File: src/rtl/pc_fetch_sequencer.sv
// Program-counter and fetch sequencer: linear fetch, taken-branch redirect
// with a fixed flush window, stall, and halt/resume.
module pc_fetch_sequencer #(
    parameter int unsigned bus          = 4,
    parameter int unsigned FLUSH_CYCLES = 2
) (
    input  logic           clk,
    input  logic           rst,
    input  logic           stall,
    input  logic           branch_taken,
    input  logic [bus-1:0] branch_target,
    input  logic           halt_req,
    input  logic           resume,
    output logic [bus-1:0] PC,
    output logic           fetch_valid,
    output logic           flush,
    output logic           halted
);

    localparam int unsigned CW = $clog2(FLUSH_CYCLES + 1);

    typedef enum logic [1:0] {
        START = 2'd0,
        RUN   = 2'd1,
        FLUSH = 2'd2,
        HALT  = 2'd3
    } state_t;

    state_t          state, state_n;
    logic [CW-1:0]   cnt, cnt_n;
    logic [bus-1:0]  pc_n;
    logic            fetch_valid_n;
    logic            flush_n;
    logic            halted_n;

    // State and registered outputs; reset aborts any flush or halt at once
    always_ff @(posedge clk or posedge rst) begin
        if (rst) begin
            state       <= START;
            cnt         <= '0;
            PC          <= '0;
            fetch_valid <= 1'b0;
            flush       <= 1'b0;
            halted      <= 1'b0;
        end else begin
            state       <= state_n;
            cnt         <= cnt_n;
            PC          <= pc_n;
            fetch_valid <= fetch_valid_n;
            flush       <= flush_n;
            halted      <= halted_n;
        end
    end

    // Next-state and next-output decode; RUN priority is branch > halt > stall > increment
    always_comb begin
        state_n       = state;
        cnt_n         = cnt;
        pc_n          = PC;
        fetch_valid_n = fetch_valid;
        flush_n       = flush;
        halted_n      = halted;

        case (state)
            START: begin
                state_n       = RUN;
                fetch_valid_n = 1'b1;
                flush_n       = 1'b0;
                halted_n      = 1'b0;
            end
            RUN: begin
                if (branch_taken) begin
                    pc_n          = branch_target;
                    flush_n       = 1'b1;
                    fetch_valid_n = 1'b0;
                    cnt_n         = CW'(FLUSH_CYCLES - 1);
                    state_n       = FLUSH;
                end else if (halt_req) begin
                    fetch_valid_n = 1'b0;
                    halted_n      = 1'b1;
                    state_n       = HALT;
                end else if (stall) begin
                    fetch_valid_n = 1'b1;
                end else begin
                    pc_n          = PC + bus'(1);
                    fetch_valid_n = 1'b1;
                end
            end
            FLUSH: begin
                if (cnt != '0) begin
                    cnt_n = cnt - CW'(1);
                end else begin
                    flush_n       = 1'b0;
                    fetch_valid_n = 1'b1;
                    state_n       = RUN;
                end
            end
            HALT: begin
                if (resume) begin
                    halted_n      = 1'b0;
                    fetch_valid_n = 1'b1;
                    state_n       = RUN;
                end
            end
            default: begin
                state_n = START;
            end
        endcase
    end

endmodule

File: config.mk
export PLATFORM = ihp-sg13g2
export DESIGN_NAME = pc_fetch_sequencer
export DESIGN_NICKNAME = d
export VERILOG_FILES = /design/src/rtl/pc_fetch_sequencer.sv
export SDC_FILE = /design/constraint.sdc
export NUM_CORES = 1
export LEC_CHECK = 0
export BUFFER_PORTS_ARGS = -buffer_cell sg13g2_buf_2
export CAP_MARGIN = 5
export CORE_AREA = 20 20 83 86
export DETAILED_ROUTE_END_ITERATION = 7
export DIE_AREA = 0 0 103 106
export GPL_TIMING_DRIVEN = 0
export PLACE_DENSITY = 0.52
export SETUP_SLACK_MARGIN = 0.02
export SKIP_CTS_REPAIR_TIMING = 1
export SLEW_MARGIN = 25
export SYNTH_ARGS = -nofsm -noshare
export SYNTH_HDL_FRONTEND = slang
export SYNTH_SLANG_ARGS = --single-unit
File: constraint.sdc
create_clock -name clk -period 0.99 [get_ports clk]
set_input_delay 0.099 -clock clk [delete_from_list [all_inputs] [get_ports clk]]
set_output_delay 0.099 -clock clk [all_outputs]
set_load 0.01 [all_outputs]
==> impl_metrics.json, run 1 <==
{
  "cts_buffers": 3,
  "post_drt_wl_per_cell_um": 23.0,
  "path_buf_inv": 0,
  "antenna_found_initial": 0,
  "die_w_um": 103,
  "place.gp.congestion": 0.503,
  "maxSlewHeadroom": 0.905,
  "setup_viol": 0,
  "cts-root-buf": "buf_2",
  "r2r_start": "PC[0]",
  "drt-total-wl_um": 2000,
  "ant_nets": 0,
  "h-tree-depth": 1,
  "crit_start": "PC[0]",
  "clk_pin_slew_ps": 60,
  "fin_crit_sh": 0.817,
  "postSynthCellCount": 65,
  "ir_worst_vdd_v": 0.00698,
  "grt_max_degree": 9,
  "synth_top_area_cell": "dfrbpq_1",
  "cp_cell_sequence": "nand3_1 -> nor3_1 -> a21oi_1 -> o21ai_1",
  "nWellTaps": 0,
  "path_class": "reg -> reg",
  "fin_crit_ps": 809,
  "hpwl_um": 1640,
  "synth_nets": 75,
  "synth_area_leaders": "dfrbpq_1 (52%), o21ai_1 (13%), a21oi_1 (4.4%), a22oi_1 (4.2%), nand2_1 (3.5%)",
  "endpoint_kind": "register",
  "grt-ovfl-total": 0,
  "die_y_um": 106,
  "final_core_util": 0.325,
  "setup.worst_path.start_class": "register",
  "rsz0062_at_grt": "false",
  "core_um2": 3770,
  "cp_top_family": "simple AND/OR/NAND/NOR gates",
  "hold_class": "in -> reg",
  "via_per_inst": 5.67,
  "layout.nets": 98,
  "crit_path_max_incr_delay_ps": 260,
  "yosysWarnings": 1,
  "dieArea_um2": 10900,
  "cts_tree": "done",
  "setup_tns_ps": 0,
  "worstPathRequired_ps": 1030,
  "seq_area_frac_synth": 0.520,
  "grtUsageTotal": 0.0275,
  "critPathSlowestCell": "dfrbpq_1",
  "r2r_slack_ps": 180,
  "drt-initial-drc-count": 30,
  "drt_pass1_iterations": 3,
  "clk_path_buf_depth": 2,
  "reg2reg_to": "PC[3]",
  "crit_cells": 4,
  "diodes": 0,
  "grt_pass1_wl_um": 3130,
  "synth_cell_type_count": 17,
  "cts.sink_count": 11,
  "wl_metal3_um": 1080,
  "clock.fmax_mhz": 1240,
  "clock_latency_ps": 160,
  "arrival_ps": 850,
  "p_leak_nw": 162,
  "max_cap_viol_count": 0,
  "synth_top_area_share": 0.520,
  "portBuffers": 15,
  "rr_worst_depth": 4,
  "drive_above_1_share": 0.264,
  "tightest_slew_ps": 239,
  "outcome": "completed",
  "crit_end": "PC[3]",
  "power.density_nw_per_um2": 1290,
  "synth.avg_cell_area_um2": 15.9,
  "syn_area_um2": 1040,
  "vias": 493,
  "fanout_violations": 0,
  "wl_metal4_um": 0,
  "rows": 16,
  "grt_pass1_vias": 502,
  "io_pins": 17,
  "start_util": 0.275,
  "finalHoldViolCount": 0,
  "metal2Wirelength_um": 918,
  "area_delta_synth_final_pct": 18.6,
  "finClkSkew_ps": 1.24,
  "drc": 0,
  "drv_slew": 0,
  "crit_fanout": 6,
  "synth.ff_latch_count": 11
}
stage by stage:
step	worst slack (ps)	area [um^2]	hold WS, ps	cells	power (mW)
after floorplan	269	1040	225	65	1.24
final	181	1230	137	87	1.58
after global placement	195	1170	281	80	1.43
after global routing	86.7	1230	132	87	1.69
after CTS	116	1230	133	87	1.60
after detailed placement	118	1190	287	83	1.45
cells in the final DEF (no fill, tap or decap), types with 2 or more instances in the layout:
cell,n
a21o_1,2
a21oi_1,5
a22oi_1,4
and2_1,3
buf_1,2
buf_2,19
dfrbpq_1,11
inv_1,6
nand2_1,5
nand2b_1,3
nand3_1,2
nor2_1,4
o21ai_1,15
worst reg2reg max path, delay by kind of cell, from the launching register on:
kind,cells,stage delay (ps)
flops,1,260
compound gates,2,150
simple gates,2,290
per-layer routing:
metal   GRT usage  vias to the layer above  share of wire
Metal1          -                      277              -
Metal2     0.0570                      216           0.46
Metal3     0.0530                        0           0.54
Metal4          0                        0              0
Metal5          0                        -              0
flip-flops by register name (all words and copies together), names as in the netlist:
register / flops
cnt: 2
state: 2
flush: 1
PC: 4
fetch_valid: 1
halted: 1
Yosys cell counts (all sizes together):
library cell	instances
nand2	5
nand3	2
nor2	4
and2	3
buf	1
dfrbpq	11
nor3	1
a21oi	6
o21ai	15
nand2b	4
or2	1
inv	6
a21o	2
a22oi	4
cells by family (layout without fill, tap and decap cells):
family | count (synthesis) | after routing | share of synthesized area
AO/OA/AOI/OAI | 27 | 27 | 0.256
AND/OR/NAND/NOR | 20 | 20 | 0.165
flip-flops | 11 | 11 | 0.520
buffers and inverters | 7 | 29 | 0.0596
power breakdown:
group	total [mW]	switching [mW]	internal, mW
clock	0.156	0.0924	0.0636
combinational	0.480	0.260	0.220
sequential	0.945	0.102	0.843
total	1.58	0.454	1.13
area by class of cell:
type,instances,area (um^2)
Inverter,6,38.1
Timing Repair Buffer,18,160
Sequential cell,11,539
Fill cell,260,2550
Multi-Input combinational cell,47,435
Buffer,1,23.6
Clock buffer,3,27.2
Clock inverter,1,5.44
worst min-delay path by stage:
| stage | start | to | slack, ps | depth (start not counted) |
|---|---|---|---|---|
| after floorplan | halt_req | halted | 220 | 2 |
| after global placement | cnt[1] | cnt[1] | 280 | 2 |
| after detailed placement | state[0] | flush | 290 | 2 |
| after CTS | halt_req | halted | 130 | 3 |
| after global routing | halt_req | halted | 130 | 3 |
| final | halt_req | halted | 140 | 3 |
Power figures use the tool's default switching activity.
==> inputs of run 2 (changes only) <==
- ABC_AREA: unset -> 1
- PLACE_DENSITY: 0.52 -> 0.53
- clock period: 0.99 -> 0.8 ns (I/O delays scaled with it)
==> run 2 against run 1 <==
Synthesized area is 5.4% higher. Cell count rose by 22%. Power is 33% higher. Largest power group unchanged. Die area did not move.
==> impl_metrics.json, run 2 <==
{
  "stdcell_area_um2": 1330,
  "worstPathRequired_ps": 850,
  "hold_class": "in -> reg",
  "setup_viol": 0,
  "rr_worst_depth": 7,
  "ys.flop_type": "dfrbpq_1",
  "combPwrFrac": 0.344,
  "nWellTaps": 0,
  "drc": 0,
  "seq_area_frac_synth": 0.493,
  "whs_endpoint": "PC[1]",
  "max_cap_viol_count": 0,
  "rsz0062_at_grt": "true",
  "post_drt_wl_per_cell_um": 19.2,
  "setup.worst_path.start_class": "register",
  "top_layer": "Metal4",
  "layout.nets": 117,
  "tightest_slew_ps": 236,
  "r2r_start": "state[1]",
  "drt-initial-drc-count": 25,
  "layout_common_cells": "buf_2 (19), nand2_1 (16), inv_1 (13)",
  "fanout_violations": 0,
  "fin_crit_sh": 0.960,
  "die_y_um": 106,
  "dieArea_um2": 10900,
  "antenna_found_initial": 0,
  "synth_cell_type_count": 17,
  "syn_area_um2": 1090,
  "synth_area_leaders": "dfrbpq_1 (49%), nand2_1 (11%), inv_1 (6.5%), nor2_1 (6.0%), o21ai_1 (4.2%)",
  "arrival_ps": 820,
  "place_area_um2": 1240,
  "clock.fmax_mhz": 1300,
  "hpwl_um": 1600,
  "drive_above_1_share": 0.340,
  "path_class": "reg -> reg",
  "via_per_inst": 4.90,
  "crit_fanout": 6,
  "maxSlewHeadroom": 0.906,
  "power.density_nw_per_um2": 1580,
  "vias": 519,
  "synth_top_area_share": 0.493,
  "dpl.cell_count": 96,
  "r2r_slack_ps": 30,
  "regMostFlops": "PC",
  "yosysMostFrequentCell": "nand2_1",
  "cts_buffers": 3,
  "drt_pass1_iterations": 4,
  "finClkSkew_ps": 8.37,
  "ir_worst_vdd_v": 0.00955,
  "wl_metal3_um": 881,
  "grt_pass1_vias": 536,
  "drv_slew": 0,
  "finalHoldViolCount": 0,
  "cts.sink_count": 11,
  "p_sw_mw": 0.639,
  "wl_metal4_um": 10,
  "synth_common_cells": "nand2_1 (16), inv_1 (13), dfrbpq_1 (11)",
  "synth_nets": 89,
  "hold_start": "branch_target[1]",
  "io_pins": 17,
  "portBuffers": 16,
  "p_leak_nw": 154,
  "switching_share": 0.303,
  "grt_max_degree": 9,
  "endpoint_kind": "register",
  "area_delta_synth_final_pct": 22.1,
  "largest_reg_flops": 4,
  "metal2Wirelength_um": 1140,
  "fin_crit_ps": 768,
  "yosysWarnings": 1,
  "grt-ovfl-total": 0,
  "grtUsageTotal": 0.0283,
  "clock_latency_ps": 170,
  "synth_top_area_cell": "dfrbpq_1",
  "rows": 16,
  "drt-total-wl_um": 2030,
  "postSynthCellCount": 79,
  "reg2reg_to": "PC[0]",
  "clk_path_buf_depth": 2,
  "core_um2": 3770,
  "sequentialPowerShare": 0.562,
  "h-tree-depth": 1,
  "power.internal_mw": 1.47,
  "start_util": 0.289,
  "synth.avg_cell_area_um2": 13.8,
  "die_w_um": 103,
  "synth.ff_latch_count": 11,
  "place.gp.congestion": 0.516,
  "hold_depth": 5,
  "outcome": "completed",
  "power.clock.fraction": 0.095,
  "cts_tree": "done",
  "grt_pass1_wl_um": 3250,
  "top_regs": "PC: 4 flops, cnt: 2 flops, state: 2 flops",
  "stdcell_count": 106,
  "clk_pin_slew_ps": 70,
  "final_common_cell": "buf_2",
  "diodes": 0,
  "ant_nets": 0,
  "cts-root-buf": "buf_2",
  "fin_total_pwr_mw": 2.11
}
run 2: cell count changes after synthesis, sizes merged, moves of 3 or more:
cell,delta
nand2b,-4
and2,-3
o21ai,-10
a22oi,-3
nor2,+8
nand2,+14
inv,+11
run 2: critical path, cell delays in order, from the launching register on:
cell and delay, ps:
dfrbpq_2 230, inv_4 30, nand2_2 40, nor2_2 50, inv_2 40, nand2_2 100
buf_1 90, o21ai_1 70
run 2: cell type report:
type                            count  area, um^2
Fill cell                         270        2440
Sequential cell                    11         543
Multi-Input combinational cell     51         457
Timing Repair Buffer               23         196
Inverter                           17         105
Clock buffer                        3        27.2
Clock inverter                      1        5.44
run 2: worst max path at each step:
stage | depth (start not counted) | slack (ps) | endpoint | startpoint
3_5_place_dp | 6 | 40 | PC[1] | state[0]
6_report | 7 | 30 | PC[0] | state[1]
4_1_cts | 6 | 10 | PC[3] | state[0]
5_1_grt | 6 | -30 | PC[0] | state[0]
2_1_floorplan | 7 | 110 | PC[3] | state[1]
3_3_place_gp | 6 | 40 | PC[3] | state[0]
run 2: layer usage:
| layer | vias to the layer above | global-route usage |
|---|---|---|
| Metal4 | 0 | 0 |
| Metal2 | 210 | 0.0726 |
| Metal1 | 305 | - |
| Metal3 | 4 | 0.0448 |
| Metal5 | - | 0 |
run 2: cell families after synthesis:
kind of cell	count (synthesis)	share of synthesized area
AND/OR/NAND/NOR	38	0.287
AO/OA/AOI/OAI	12	0.111
flip-flops	11	0.493
buffers and inverters	17	0.0947
XOR/XNOR	1	0.0133
run 2: power by group through the flow:
stage / sequential [mW] / clock [mW] / combinational (mW)
floorplan: 1.20 / 0 / 0.413
global placement: 1.19 / 0 / 0.659
detailed placement: 1.19 / 0 / 0.665
CTS: 1.18 / 0.200 / 0.667
global route: 1.21 / 0.217 / 0.833
finish: 1.18 / 0.200 / 0.725
run 2: through the flow:
stage | worst slack, ps | utilization | hold slack [ps] | setup TNS, ps
2_1_floorplan | 114 | - | 232 | 0
3_3_place_gp | 36.2 | 0.328 | 277 | 0
3_5_place_dp | 37.2 | 0.330 | 278 | 0
4_1_cts | 9.61 | 0.338 | 138 | 0
5_1_grt | -33.1 | 0.353 | 137 | -94.5
6_report | 32.1 | 0.353 | 137 | 0
==> inputs of run 3 (changes only) <==
- PLACE_DENSITY: 0.53 -> 0.47
==> run 3 against run 2 <==
Maximum frequency rose by 1.0%. Clock power about the same. Count of clock-buffer cells in the layout is the same. Core utilization down 0.38 points. Die area unchanged. Register-to-register slack hardly changed. Cell area decreased by 1.1%. Critical endpoint is now PC[3]. Largest cell class unchanged.
==> impl_metrics.json, run 3 (same netlist as run 2, synthesis figures left out) <==
{
  "outcome": "completed",
  "drive_above_1_share": 0.324,
  "layout_common_cells": "buf_2 (19), nand2_1 (16), inv_1 (13)",
  "rows": 16,
  "place.gp.congestion": 0.497,
  "post_drt_wl_per_cell_um": 18.5,
  "place_area_um2": 1240,
  "setup_tns_ps": 0,
  "hold_class": "in -> reg",
  "cp_cell_sequence": "inv_4 -> nand2_2 -> nor2_2 -> buf_1 -> nor2_1 -> nor2_1 -> a21oi_2",
  "via_per_inst": 4.84,
  "fin_crit_ps": 760,
  "cts_tree": "done",
  "worstPathRequired_ps": 860,
  "die_w_um": 103,
  "grt-ovfl-total": 0,
  "p_leak_nw": 155,
  "top_regs": "PC: 4 flops, cnt: 2 flops, state: 2 flops",
  "dpl.cell_count": 96,
  "nWellTaps": 0,
  "drc": 0,
  "core_um2": 3770,
  "portBuffers": 16,
  "setup_viol": 0,
  "diodes": 0,
  "grt_pass1_vias": 537,
  "ir_worst_vdd_v": 0.00385,
  "start_util": 0.289,
  "final_common_cell": "buf_2",
  "drt-initial-drc-count": 25,
  "cts_buffers": 3,
  "area_delta_synth_final_pct": 20.8,
  "fin_crit_sh": 0.950,
  "final_core_util": 0.350,
  "dieArea_um2": 10900,
  "regMostFlops": "PC",
  "r2r_slack_ps": 40,
  "ant_nets": 0,
  "h-tree-depth": 1,
  "clock.fmax_mhz": 1320,
  "path_class": "reg -> reg",
  "fin_total_pwr_mw": 2.08,
  "critPathSlowestCell": "dfrbpq_2",
  "fillers": 268,
  "max_cap_viol_count": 0,
  "crit_fanout": 3,
  "clk_path_buf_depth": 2,
  "clock_latency_ps": 170,
  "vias": 508,
  "layout.nets": 116,
  "register_area_um2": 543,
  "hpwl_um": 1600,
  "die_y_um": 106,
  "drt-total-wl_um": 1940,
  "fanout_violations": 0,
  "maxSlewHeadroom": 0.907,
  "cts.sink_count": 11,
  "grt_pass1_wl_um": 2950,
  "clk_pin_slew_ps": 70,
  "grtUsageTotal": 0.0251,
  "power.density_nw_per_um2": 1570,
  "grt_max_degree": 9,
  "tightest_slew_ps": 233,
  "rsz0062_at_grt": "true",
  "largest_reg_flops": 4,
  "finClkSkew_ps": 7.93,
  "cts-root-buf": "buf_2",
  "path_common_cell": "nor2_1",
  "multiInputGateArea_um2": 450,
  "antenna_found_initial": 0,
  "setup.worst_path.start_class": "register",
  "io_pins": 17,
  "endpoint_kind": "register",
  "drt_pass1_iterations": 2,
  "finalHoldViolCount": 0,
  "arrival_ps": 820,
  "stdcell_count": 105,
  "crit_path_max_incr_delay_ps": 220,
  "drv_slew": 0,
  "stdcell_area_um2": 1320
}
## run 3: stage by stage
step           hold slack, ps  setup WS, ps
2_1_floorplan             232           114
3_3_place_gp              277          24.7
3_5_place_dp              280          15.4
4_1_cts                   138         -3.65
5_1_grt                   155         -29.6
6_report                  141          39.9
## run 3: critical path: cells and delay by family (launching register included)
kind / cells / cell delay [ps]
AOI/OAI and AO/OA: 1 / 40
buffers and inverters: 2 / 110
DFF: 1 / 220
and+or+nand+nor: 4 / 280
## run 3: per-layer routing
layer   vias up  wire [um]  global-route usage
Metal1      304          -                   -
Metal2      200        950              0.0552
Metal3        4        970              0.0464
Metal4        0         17                   0
Metal5        -          0                   0
## run 3: worst paths after layout
path                             startpoint        to  cells past startpoint
max in group asynchronous               rst    cnt[1]                      3
hold reg to reg                      cnt[1]    cnt[1]                      2
min in group asynchronous               rst  state[0]                      2
hold / removal             branch_target[1]     PC[1]                      5
setup reg to reg                   state[1]     PC[3]                      7
setup / recovery                   state[1]     PC[3]                      7
## run 3: area by class of cell
cell class              instances  area share
clock inverters                 1     0.00413
repair buffers                 22       0.143
clock buffers                   3      0.0206
multi-input cells              51       0.341
inverters                      17      0.0798
flip-flops and latches         11       0.411
## run 3: report_power, final
group	total, mW	internal (mW)	switching [mW]
logic	0.699	0.317	0.382
registers	1.18	1.06	0.118
clock network	0.198	0.0789	0.119
